[src/rtl/mips_multicycle_ctrl.sv]
// Multicycle control FSM for the MIPS core.
// Decodes the held instruction and sequences the datapath through FETCH,
// DECODE and up to three execute states, with a memory-ready handshake,
// a one-instruction branch delay slot and a HALTED state for illegal code.
//
// Ports:
//   clk, reset            clock; synchronous active-high reset
//   instr                 IR contents (raw memory data while in FETCH)
//   mem_ready             memory access completes this cycle
//   alu_zero, alu_neg     ALU result flags used by conditional branches
//   active                low only in HALTED
//   state_o               current state, for debug
//   ir_write .. bt_write  single-bit datapath controls
//   alu_src_b, pc_src     datapath mux selects
//   alu_op, zero_ext      ALU operation and immediate extension mode
module mips_multicycle_ctrl #(
    parameter int unsigned ALUOP_WIDTH   = 4,
    parameter bit          MEM_HANDSHAKE = 1'b1
) (
    input  logic                   clk,
    input  logic                   reset,
    input  logic [31:0]            instr,
    input  logic                   mem_ready,
    input  logic                   alu_zero,
    input  logic                   alu_neg,
    output logic                   active,
    output logic [2:0]             state_o,
    output logic                   ir_write,
    output logic                   iord,
    output logic                   alu_src_a,
    output logic                   reg_dst,
    output logic                   mem_to_reg,
    output logic                   reg_write,
    output logic                   mem_read,
    output logic                   mem_write,
    output logic                   pc_write,
    output logic                   bt_write,
    output logic [1:0]             alu_src_b,
    output logic [1:0]             pc_src,
    output logic [ALUOP_WIDTH-1:0] alu_op,
    output logic                   zero_ext
);

    localparam int unsigned OP_W = 6;
    localparam int unsigned AO_W = 4;

    // Opcodes
    localparam logic [OP_W-1:0] OPC_RTYPE = 6'h00;
    localparam logic [OP_W-1:0] OPC_J     = 6'h02;
    localparam logic [OP_W-1:0] OPC_JAL   = 6'h03;
    localparam logic [OP_W-1:0] OPC_BEQ   = 6'h04;
    localparam logic [OP_W-1:0] OPC_BNE   = 6'h05;
    localparam logic [OP_W-1:0] OPC_BGTZ  = 6'h07;
    localparam logic [OP_W-1:0] OPC_ADDIU = 6'h09;
    localparam logic [OP_W-1:0] OPC_SLTI  = 6'h0A;
    localparam logic [OP_W-1:0] OPC_ANDI  = 6'h0C;
    localparam logic [OP_W-1:0] OPC_ORI   = 6'h0D;
    localparam logic [OP_W-1:0] OPC_XORI  = 6'h0E;
    localparam logic [OP_W-1:0] OPC_LUI   = 6'h0F;
    localparam logic [OP_W-1:0] OPC_LB    = 6'h20;
    localparam logic [OP_W-1:0] OPC_LW    = 6'h23;
    localparam logic [OP_W-1:0] OPC_SW    = 6'h2B;

    // R-type function codes
    localparam logic [OP_W-1:0] FN_JR   = 6'h08;
    localparam logic [OP_W-1:0] FN_ADDU = 6'h21;
    localparam logic [OP_W-1:0] FN_SUBU = 6'h23;
    localparam logic [OP_W-1:0] FN_AND  = 6'h24;
    localparam logic [OP_W-1:0] FN_OR   = 6'h25;
    localparam logic [OP_W-1:0] FN_XOR  = 6'h26;
    localparam logic [OP_W-1:0] FN_SLT  = 6'h2A;
    localparam logic [OP_W-1:0] FN_SLTU = 6'h2B;

    // ALU operation encodings
    localparam logic [AO_W-1:0] ALU_AND  = 4'b0000;
    localparam logic [AO_W-1:0] ALU_OR   = 4'b0001;
    localparam logic [AO_W-1:0] ALU_ADD  = 4'b0010;
    localparam logic [AO_W-1:0] ALU_XOR  = 4'b0011;
    localparam logic [AO_W-1:0] ALU_SUB  = 4'b0110;
    localparam logic [AO_W-1:0] ALU_SLT  = 4'b0111;
    localparam logic [AO_W-1:0] ALU_SLTU = 4'b1000;
    localparam logic [AO_W-1:0] ALU_LUI  = 4'b1001;

    typedef enum logic [2:0] {
        S_FETCH  = 3'b000,
        S_DECODE = 3'b001,
        S_EXEC_1 = 3'b010,
        S_EXEC_2 = 3'b011,
        S_EXEC_3 = 3'b100,
        S_HALTED = 3'b101
    } state_t;

    state_t          state, state_nxt;
    logic            delay_pending, delay_pending_nxt;
    logic [OP_W-1:0] opcode;
    logic [OP_W-1:0] funct;
    logic            mem_done;
    logic            op_legal;
    logic            br_taken;
    logic [AO_W-1:0] alu_op4;
    logic            unused_instr;

    assign opcode       = instr[31:26];
    assign funct        = instr[5:0];
    assign unused_instr = ^instr[25:6];
    assign state_o      = state;
    assign alu_op       = ALUOP_WIDTH'(alu_op4);

    // Without the handshake every memory access completes in one cycle.
    assign mem_done = MEM_HANDSHAKE ? mem_ready : 1'b1;

    // Opcodes that DECODE accepts; unknown R-type functs are trapped in EXEC_1.
    always_comb begin
        case (opcode)
            OPC_RTYPE, OPC_J, OPC_JAL, OPC_BEQ, OPC_BNE, OPC_BGTZ,
            OPC_ADDIU, OPC_SLTI, OPC_ANDI, OPC_ORI, OPC_XORI, OPC_LUI,
            OPC_LB, OPC_LW, OPC_SW: op_legal = 1'b1;
            default:                op_legal = 1'b0;
        endcase
    end

    // Branch condition from the EXEC_1 compare; BGTZ is taken when rs > 0.
    always_comb begin
        case (opcode)
            OPC_BEQ:  br_taken = alu_zero;
            OPC_BNE:  br_taken = !alu_zero;
            OPC_BGTZ: br_taken = !alu_zero && !alu_neg;
            default:  br_taken = 1'b0;
        endcase
    end

    // State and delay-slot flag registers
    always_ff @(posedge clk) begin
        if (reset) begin
            state         <= S_FETCH;
            delay_pending <= 1'b0;
        end else begin
            state         <= state_nxt;
            delay_pending <= delay_pending_nxt;
        end
    end

    // Next-state and datapath control decode
    always_comb begin
        state_nxt         = state;
        delay_pending_nxt = delay_pending;
        active            = 1'b1;
        ir_write          = 1'b0;
        iord              = 1'b0;
        alu_src_a         = 1'b0;
        reg_dst           = 1'b0;
        mem_to_reg        = 1'b0;
        reg_write         = 1'b0;
        mem_read          = 1'b0;
        mem_write         = 1'b0;
        pc_write          = 1'b0;
        bt_write          = 1'b0;
        alu_src_b         = 2'b00;
        pc_src            = 2'b00;
        alu_op4           = ALU_AND;
        zero_ext          = 1'b0;

        case (state)
            S_FETCH: begin
                mem_read  = 1'b1;
                alu_src_b = 2'b01;
                alu_op4   = ALU_ADD;
                if (mem_done) begin
                    ir_write          = 1'b1;
                    pc_write          = 1'b1;
                    // Delay-slot fetch redirects the PC to the saved target.
                    pc_src            = delay_pending ? 2'b10 : 2'b00;
                    delay_pending_nxt = 1'b0;
                    state_nxt         = S_DECODE;
                end
            end

            S_DECODE: begin
                alu_src_b = 2'b11;
                alu_op4   = ALU_ADD;
                state_nxt = op_legal ? S_EXEC_1 : S_HALTED;
            end

            S_EXEC_1: begin
                case (opcode)
                    OPC_RTYPE: begin
                        state_nxt = S_EXEC_2;
                        alu_src_a = 1'b1;
                        case (funct)
                            FN_ADDU: alu_op4 = ALU_ADD;
                            FN_SUBU: alu_op4 = ALU_SUB;
                            FN_AND:  alu_op4 = ALU_AND;
                            FN_OR:   alu_op4 = ALU_OR;
                            FN_XOR:  alu_op4 = ALU_XOR;
                            FN_SLT:  alu_op4 = ALU_SLT;
                            FN_SLTU: alu_op4 = ALU_SLTU;
                            FN_JR: begin
                                alu_src_a         = 1'b0;
                                bt_write          = 1'b1;
                                pc_src            = 2'b11;
                                delay_pending_nxt = 1'b1;
                                state_nxt         = S_FETCH;
                            end
                            default: begin
                                alu_src_a = 1'b0;
                                state_nxt = S_HALTED;
                            end
                        endcase
                    end
                    OPC_ADDIU, OPC_SLTI, OPC_ANDI, OPC_ORI, OPC_XORI, OPC_LUI: begin
                        alu_src_a = 1'b1;
                        alu_src_b = 2'b10;
                        state_nxt = S_EXEC_2;
                        case (opcode)
                            OPC_SLTI: alu_op4 = ALU_SLT;
                            OPC_ANDI: alu_op4 = ALU_AND;
                            OPC_ORI:  alu_op4 = ALU_OR;
                            OPC_XORI: alu_op4 = ALU_XOR;
                            OPC_LUI:  alu_op4 = ALU_LUI;
                            default:  alu_op4 = ALU_ADD;
                        endcase
                        zero_ext = (opcode == OPC_ANDI) || (opcode == OPC_ORI) ||
                                   (opcode == OPC_XORI);
                    end
                    OPC_LW, OPC_LB, OPC_SW: begin
                        alu_src_a = 1'b1;
                        alu_src_b = 2'b10;
                        alu_op4   = ALU_ADD;
                        state_nxt = S_EXEC_2;
                    end
                    OPC_BEQ, OPC_BNE, OPC_BGTZ: begin
                        alu_src_a = 1'b1;
                        alu_op4   = (opcode == OPC_BGTZ) ? ALU_SLT : ALU_SUB;
                        state_nxt = S_FETCH;
                        if (br_taken) begin
                            // Latch the target computed in DECODE.
                            bt_write          = 1'b1;
                            delay_pending_nxt = 1'b1;
                        end
                    end
                    OPC_J, OPC_JAL: begin
                        bt_write          = 1'b1;
                        pc_src            = 2'b01;
                        reg_write         = (opcode == OPC_JAL);
                        delay_pending_nxt = 1'b1;
                        state_nxt         = S_FETCH;
                    end
                    default: state_nxt = S_HALTED;
                endcase
            end

            S_EXEC_2: begin
                case (opcode)
                    OPC_RTYPE: begin
                        reg_dst   = 1'b1;
                        reg_write = 1'b1;
                        state_nxt = S_FETCH;
                    end
                    OPC_ADDIU, OPC_SLTI, OPC_ANDI, OPC_ORI, OPC_XORI, OPC_LUI: begin
                        reg_write = 1'b1;
                        state_nxt = S_FETCH;
                    end
                    OPC_LW, OPC_LB: begin
                        iord     = 1'b1;
                        mem_read = 1'b1;
                        if (mem_done) state_nxt = S_EXEC_3;
                    end
                    OPC_SW: begin
                        iord      = 1'b1;
                        mem_write = 1'b1;
                        if (mem_done) state_nxt = S_FETCH;
                    end
                    default: state_nxt = S_HALTED;
                endcase
            end

            S_EXEC_3: begin
                mem_to_reg = 1'b1;
                reg_write  = 1'b1;
                state_nxt  = S_FETCH;
            end

            S_HALTED: begin
                active    = 1'b0;
                state_nxt = S_HALTED;
            end

            default: state_nxt = S_FETCH;
        endcase

        // No architectural state may change in a reset cycle.
        if (reset) begin
            ir_write  = 1'b0;
            pc_write  = 1'b0;
            reg_write = 1'b0;
            mem_write = 1'b0;
            bt_write  = 1'b0;
        end
    end

endmodule

[config.mk]
export PLATFORM = ihp-sg13g2
export DESIGN_NAME = mips_multicycle_ctrl
export DESIGN_NICKNAME = d
export VERILOG_FILES = /design/src/rtl/mips_multicycle_ctrl.sv
export SDC_FILE = /design/constraint.sdc
export NUM_CORES = 1
export LEC_CHECK = 0
export ABC_AREA = 1
export BUFFER_PORTS_ARGS = -buffer_cell sg13g2_buf_2
export CAP_MARGIN = 10
export CORE_MARGIN = 22
export CORE_UTILIZATION = 30
export CTS_CLUSTER_SIZE = 8
export DETAILED_ROUTE_END_ITERATION = 10
export SLEW_MARGIN = 20
export SYNTH_ARGS = -nofsm -noshare
export SYNTH_HDL_FRONTEND = slang
export SYNTH_SLANG_ARGS = --single-unit
[constraint.sdc]
create_clock -name clk -period 1.7 [get_ports clk]
set_clock_uncertainty 0.05 [all_clocks]
set_input_delay 0.085 -clock clk [delete_from_list [all_inputs] [get_ports clk]]
set_output_delay 0.085 -clock clk [all_outputs]
set_load 0.005 [all_outputs]
==> flow_summary.ini, run 1 <==
[routing]
remaining_drc_errors = 0
drt_first_pass_iters = 4
wl_um = 3890
route.metal3.wl_um = 1710
wl_per_cell_um = 19.3
vias_per_cell = 5.08
wl_metal2_um = 2150
ant_nets = 0
metal4_length_um = 34
drt-initial-drc-count = 39
dr_total_vias = 1027

[outcome]
status = finished, final reports clean

[hold_path]
min_path_cells = 2
hp-start = reset
min_path_type = primary input to register
holdPathEnd = state_o[2]

[power]
leakagePower_nw = 184
vdd_drop_max_mv = 4.41
p_int_w = 0.000391
seq_power_share = 0.285
p_sw_w = 0.000256
clkPwrFrac = 0.138
power_frac_comb = 0.578
swShare = 0.395
powerDensity_nw_per_um2 = 335

[yosys]
syn_area_per_cell_sq_um = 9.63
syn_area_sq_um = 1500
synth_cell_types = 23
ys_ff_latch = 4
ys.warnings.count = 1
ys_seq_area_frac = 0.130
syn_inst = 156

[floorplan]
die_area_sq_um = 13200
design.portCount = 60
die_w_um = 115
rows = 18
taps = 0
die_h_um = 115
start_util = 0.313
core_area_sq_um = 4800

[placed_design]
dp_hpwl_um = 3430
gp_congestion = 0.513
io_buffers = 39
place_inst = 199

[sta]
drv_slew = 0
max_freq_ghz = 0.806
period_share = 0.730
finalSetupTns_ns = 0
slew_headroom = 0.915
rsz0062_at_grt = no
drv_fanout = 0
worst_slew_pin_slew_ns = 0.212
setup_violations = 0
final-hold-violation-count = 0
period_needed_ns = 1.24

[clocking]
path_clk_slew_ns = 0.03
clk_latency_ns = 0.15
cts_made_buffers = 3
htree_levels = 1
cts_setup_buffers = 0
cts_num_sinks = 4
ctsResizeCount = 0
cts_tree = built
clk_path_buf_depth = 2
holdBufCountCts = 0
cts-root-buf = buf_4

[setup_path]
path_class = register to output pin
crit_fanout = 5
reg2reg_to = state_o[2]
required_ns = 1.56
cp_cell_sequence = nor2_1, nand2_1, nor2_1, inv_1, nor2_1, buf_2
worst_ep_arrival_time_ns = 1.11
r2r_slack_ns = 0.58
critPathLaunchType = register
crit_top_cell = nor2_1
crit_family = simple AND/OR/NAND/NOR gates
endpoint_kind = output pin
reg2reg_depth = 9
critPathMaxStageDelay_ns = 0.22
cpMaxStageDelayCell = dfrbpq_1
reg2reg_from = state_o[0]
path_buf_inv = 2

[layout]
syn2layout_area_growth_pct = 28.4
layout_common_cells = buf_2 (39), nor2_1 (23), nand2_1 (23)
drive_gt1_frac = 0.361
antennaDiodeCount = 0
final_util = 0.402
final_common_cell = buf_2
fillers = 346
stdcell_count = 202
seqCellArea_sq_um = 196
multi_input_area_sq_um = 1120
finish.net_count = 241

[global_route]
grt_antenna_before_repair = 0
grt_max_degree = 8
overflow = 0
grt_pass1_wl_um = 6180
grt_pass1_vias = 1080
grt_util_all_layers = 0.0429

[run]
drv_cap = 0
cell usage after synthesis (all sizes together):
master	count	share of area
and2	3	0.018
buf	1	0.0048
tiehi	1	0.0048
nor3	11	0.081
nor2	29	0.15
nor2b	6	0.046
dfrbpq	4	0.13
nor4	1	0.014
o21ai	9	0.054
nand3	14	0.085
inv	28	0.11
nand4	1	0.0072
a21oi	12	0.076
mux2	1	0.012
a21o	2	0.017
nand2	33	0.18
registers in the layout, summed over array words and instances (netlist names):
signal	flops
state_o	3
delay_pending	1
metal layers:
| metal | up-vias | GRT usage | share of wire |
|---|---|---|---|
| Metal1 | 584 | - | - |
| Metal2 | 432 | 0.111 | 0.55 |
| Metal3 | 11 | 0.0668 | 0.44 |
| Metal4 | 0 | 0 | 0.0087 |
| Metal5 | - | 0 | 0 |
final cells by class:
cell class	instances	share of cell area
multi-input cells	122	0.583
repair buffers	41	0.191
flip-flops and latches	4	0.102
inverters	28	0.0865
clock buffers	3	0.0226
tie cells	4	0.0151
cell families (layout without fill, tap and decap cells):
kind of cell,after synthesis,in the layout,share of synthesized area
and+or+nand+nor,98,98,0.589
buffers and inverters,29,72,0.116
AOI/OAI and AO/OA,23,23,0.147
DFF,4,4,0.130
other,1,4,0.00483
muxes,1,1,0.0121
worst max path at each step:
stage | slack, ns | from | cells after the start | to
final | 0.46 | state_o[2] | 6 | ir_write
after global routing | 0.36 | state_o[1] | 8 | bt_write
after CTS | 0.45 | state_o[2] | 6 | ir_write
after detailed placement | 0.52 | instr[27] | 10 | state_o[1]
after global placement | 0.53 | instr[27] | 10 | state_o[1]
after floorplan | 0.69 | state_o[0] | 9 | state_o[2]
per-stage QoR:
| stage | setup slack, ns | power (W) | cell area, sq um | hold WS (ns) |
|---|---|---|---|---|
| detailed placement | 0.524 | 0.000566 | 1890 | 0.203 |
| global route | 0.359 | 0.000708 | 1930 | 0.0484 |
| global placement | 0.530 | 0.000565 | 1890 | 0.200 |
| CTS | 0.449 | 0.000660 | 1930 | 0.0411 |
| finish | 0.460 | 0.000647 | 1930 | 0.0417 |
| floorplan | 0.687 | 0.000412 | 1520 | 0.0877 |
power groups by stage:
stage	combinational [W]	sequential (W)	clock, W
after floorplan	0.000229	0.000183	0
after global placement	0.000380	0.000186	0
after detailed placement	0.000381	0.000185	0
after CTS	0.000384	0.000184	0.0000921
after global routing	0.000423	0.000187	0.0000985
final	0.000373	0.000184	0.0000890
No activity file was read; power rests on OpenSTA's default activity.
==> run 2, diff against run 1 <==
==> constraint.sdc (replaced) <==
create_clock -name clk -period 1.27 [get_ports clk]
set_clock_uncertainty 0.05 [all_clocks]
set_input_delay 0.0635 -clock clk [delete_from_list [all_inputs] [get_ports clk]]
set_output_delay 0.0635 -clock clk [all_outputs]
set_load 0.005 [all_outputs]
==> flow_summary.ini, run 2 (synthesis gave the netlist of run 1 again) <==
[routing]
wl_um = 3950
vias_per_cell = 5.06
dr_total_vias = 1032
remaining_drc_errors = 0
ant_nets = 0
drt_first_pass_iters = 4
drt-initial-drc-count = 47
wl_per_cell_um = 19.4

[clocking]
cts_num_sinks = 4
ctsResizeCount = 0
htree_levels = 1
cts-root-buf = buf_4
clk_latency_ns = 0.16
path_clk_slew_ns = 0.03
cts_tree = built
cts_setup_buffers = 0
cts_made_buffers = 3
clk_path_buf_depth = 2
holdBufCountCts = 0

[setup_path]
crit_fanout = 5
reg2reg_from = state_o[0]
endpoint_kind = output pin
crit_top_cell = nor2_1
crit_family = simple AND/OR/NAND/NOR gates
r2r_slack_ns = 0.20
path_class = register to output pin
cpMaxStageDelayCell = dfrbpq_1
worst_ep_arrival_time_ns = 1.04
critPathMaxStageDelay_ns = 0.22
cp_cell_sequence = nor2_1, nand2_2, nor2_1, nand2_1, o21ai_1, buf_2
crit_start = state_o[2]
reg2reg_depth = 9
path_buf_inv = 1
critPathLaunchType = register
required_ns = 1.16
reg2reg_to = state_o[2]

[layout]
finish.net_count = 243
antennaDiodeCount = 0
layout_common_cells = buf_2 (40), nor2_1 (23), inv_1 (22), nand2_1 (22), nand3_1 (14)
largest_reg_flops = 3
syn2layout_area_growth_pct = 30.4
final_util = 0.408
drive_gt1_frac = 0.377
fillers = 340
final_area_sq_um = 1960
final_common_cell = buf_2

[global_route]
grt_antenna_before_repair = 0
grt_util_all_layers = 0.0440
overflow = 0
grt_max_degree = 9
grt_pass1_vias = 1076
grt_pass1_wl_um = 6390

[floorplan]
core_area_sq_um = 4800
rows = 18
start_util = 0.313
die_w_um = 115
die_area_sq_um = 13200
taps = 0
die_h_um = 115
design.portCount = 60

[hold_path]
min_path_cells = 2
holdPathEnd = state_o[2]
min_path_type = primary input to register
hp-start = reset

[sta]
worst_slew_pin_slew_ns = 0.251
max_freq_ghz = 0.870
setup_violations = 0
period_share = 0.905
rsz0062_at_grt = no
drv_slew = 0
finalSetupTns_ns = 0
fin_ws_ns = 0.121
hold_ws_ns = 0.0233
slew_headroom = 0.900
period_needed_ns = 1.15
final-hold-violation-count = 0
drv_fanout = 0

[outcome]
status = finished, final reports clean

[placed_design]
dp_hpwl_um = 3460
gp_congestion = 0.510
place_ws_ns = 0.109
place_area_sq_um = 1900
io_buffers = 39

[run]
drv_cap = 0

[power]
leakagePower_nw = 182
powerDensity_nw_per_um2 = 450
vdd_drop_max_mv = 4.08
-- run 2: cell count changes in the layout (fill, tap and decap cells not counted) --
cell,change
nand2_2,+1
a21oi_1,-2
buf_2,+1
a21oi_2,+2
nand2_1,-1
buf_1,+1
-- run 2: where the power goes --
group / internal (W) / total (W) / switching [W]
sequential: 0.000220 / 0.000247 / 0.0000267
combinational: 0.000223 / 0.000514 / 0.000291
clock: 0.0000857 / 0.000121 / 0.0000354
total: 0.000529 / 0.000883 / 0.000353
-- run 2: layer usage --
| layer | up-vias | share of wire | GRT usage | routed length, um |
|---|---|---|---|---|
| Metal4 | 0 | 0.0089 | 0 | 35 |
| Metal3 | 8 | 0.44 | 0.0701 | 1750 |
| Metal5 | - | 0 | 0 | 0 |
| Metal2 | 432 | 0.55 | 0.111 | 2170 |
| Metal1 | 592 | - | - | - |
-- run 2: worst max path at each step --
| stage | to | slack (ns) | cells past startpoint |
|---|---|---|---|
| 2_1_floorplan | state_o[2] | 0.26 | 9 |
| 5_1_grt | pc_write | 0.02 | 6 |
| 6_report | pc_src[1] | 0.12 | 6 |
| 4_1_cts | pc_src[1] | 0.05 | 6 |
| 3_5_place_dp | state_o[1] | 0.11 | 10 |
| 3_3_place_gp | state_o[1] | 0.09 | 10 |
-- run 2: area by class of cell --
type / count / area, sq um / share of cell area
flip-flops and latches: 4 / 196 / 0.100
multi-input cells: 122 / 1140 / 0.581
repair buffers: 43 / 385 / 0.196
tie cells: 4 / 29.0 / 0.0148
clock buffers: 3 / 43.5 / 0.0222
inverters: 28 / 167 / 0.0852
-- run 2: through the flow --
stage | std cells | total power, W
after CTS | 204 | 0.000885
after detailed placement | 201 | 0.000760
after global placement | 201 | 0.000758
after floorplan | 159 | 0.000552
final | 204 | 0.000883
after global routing | 204 | 0.000959
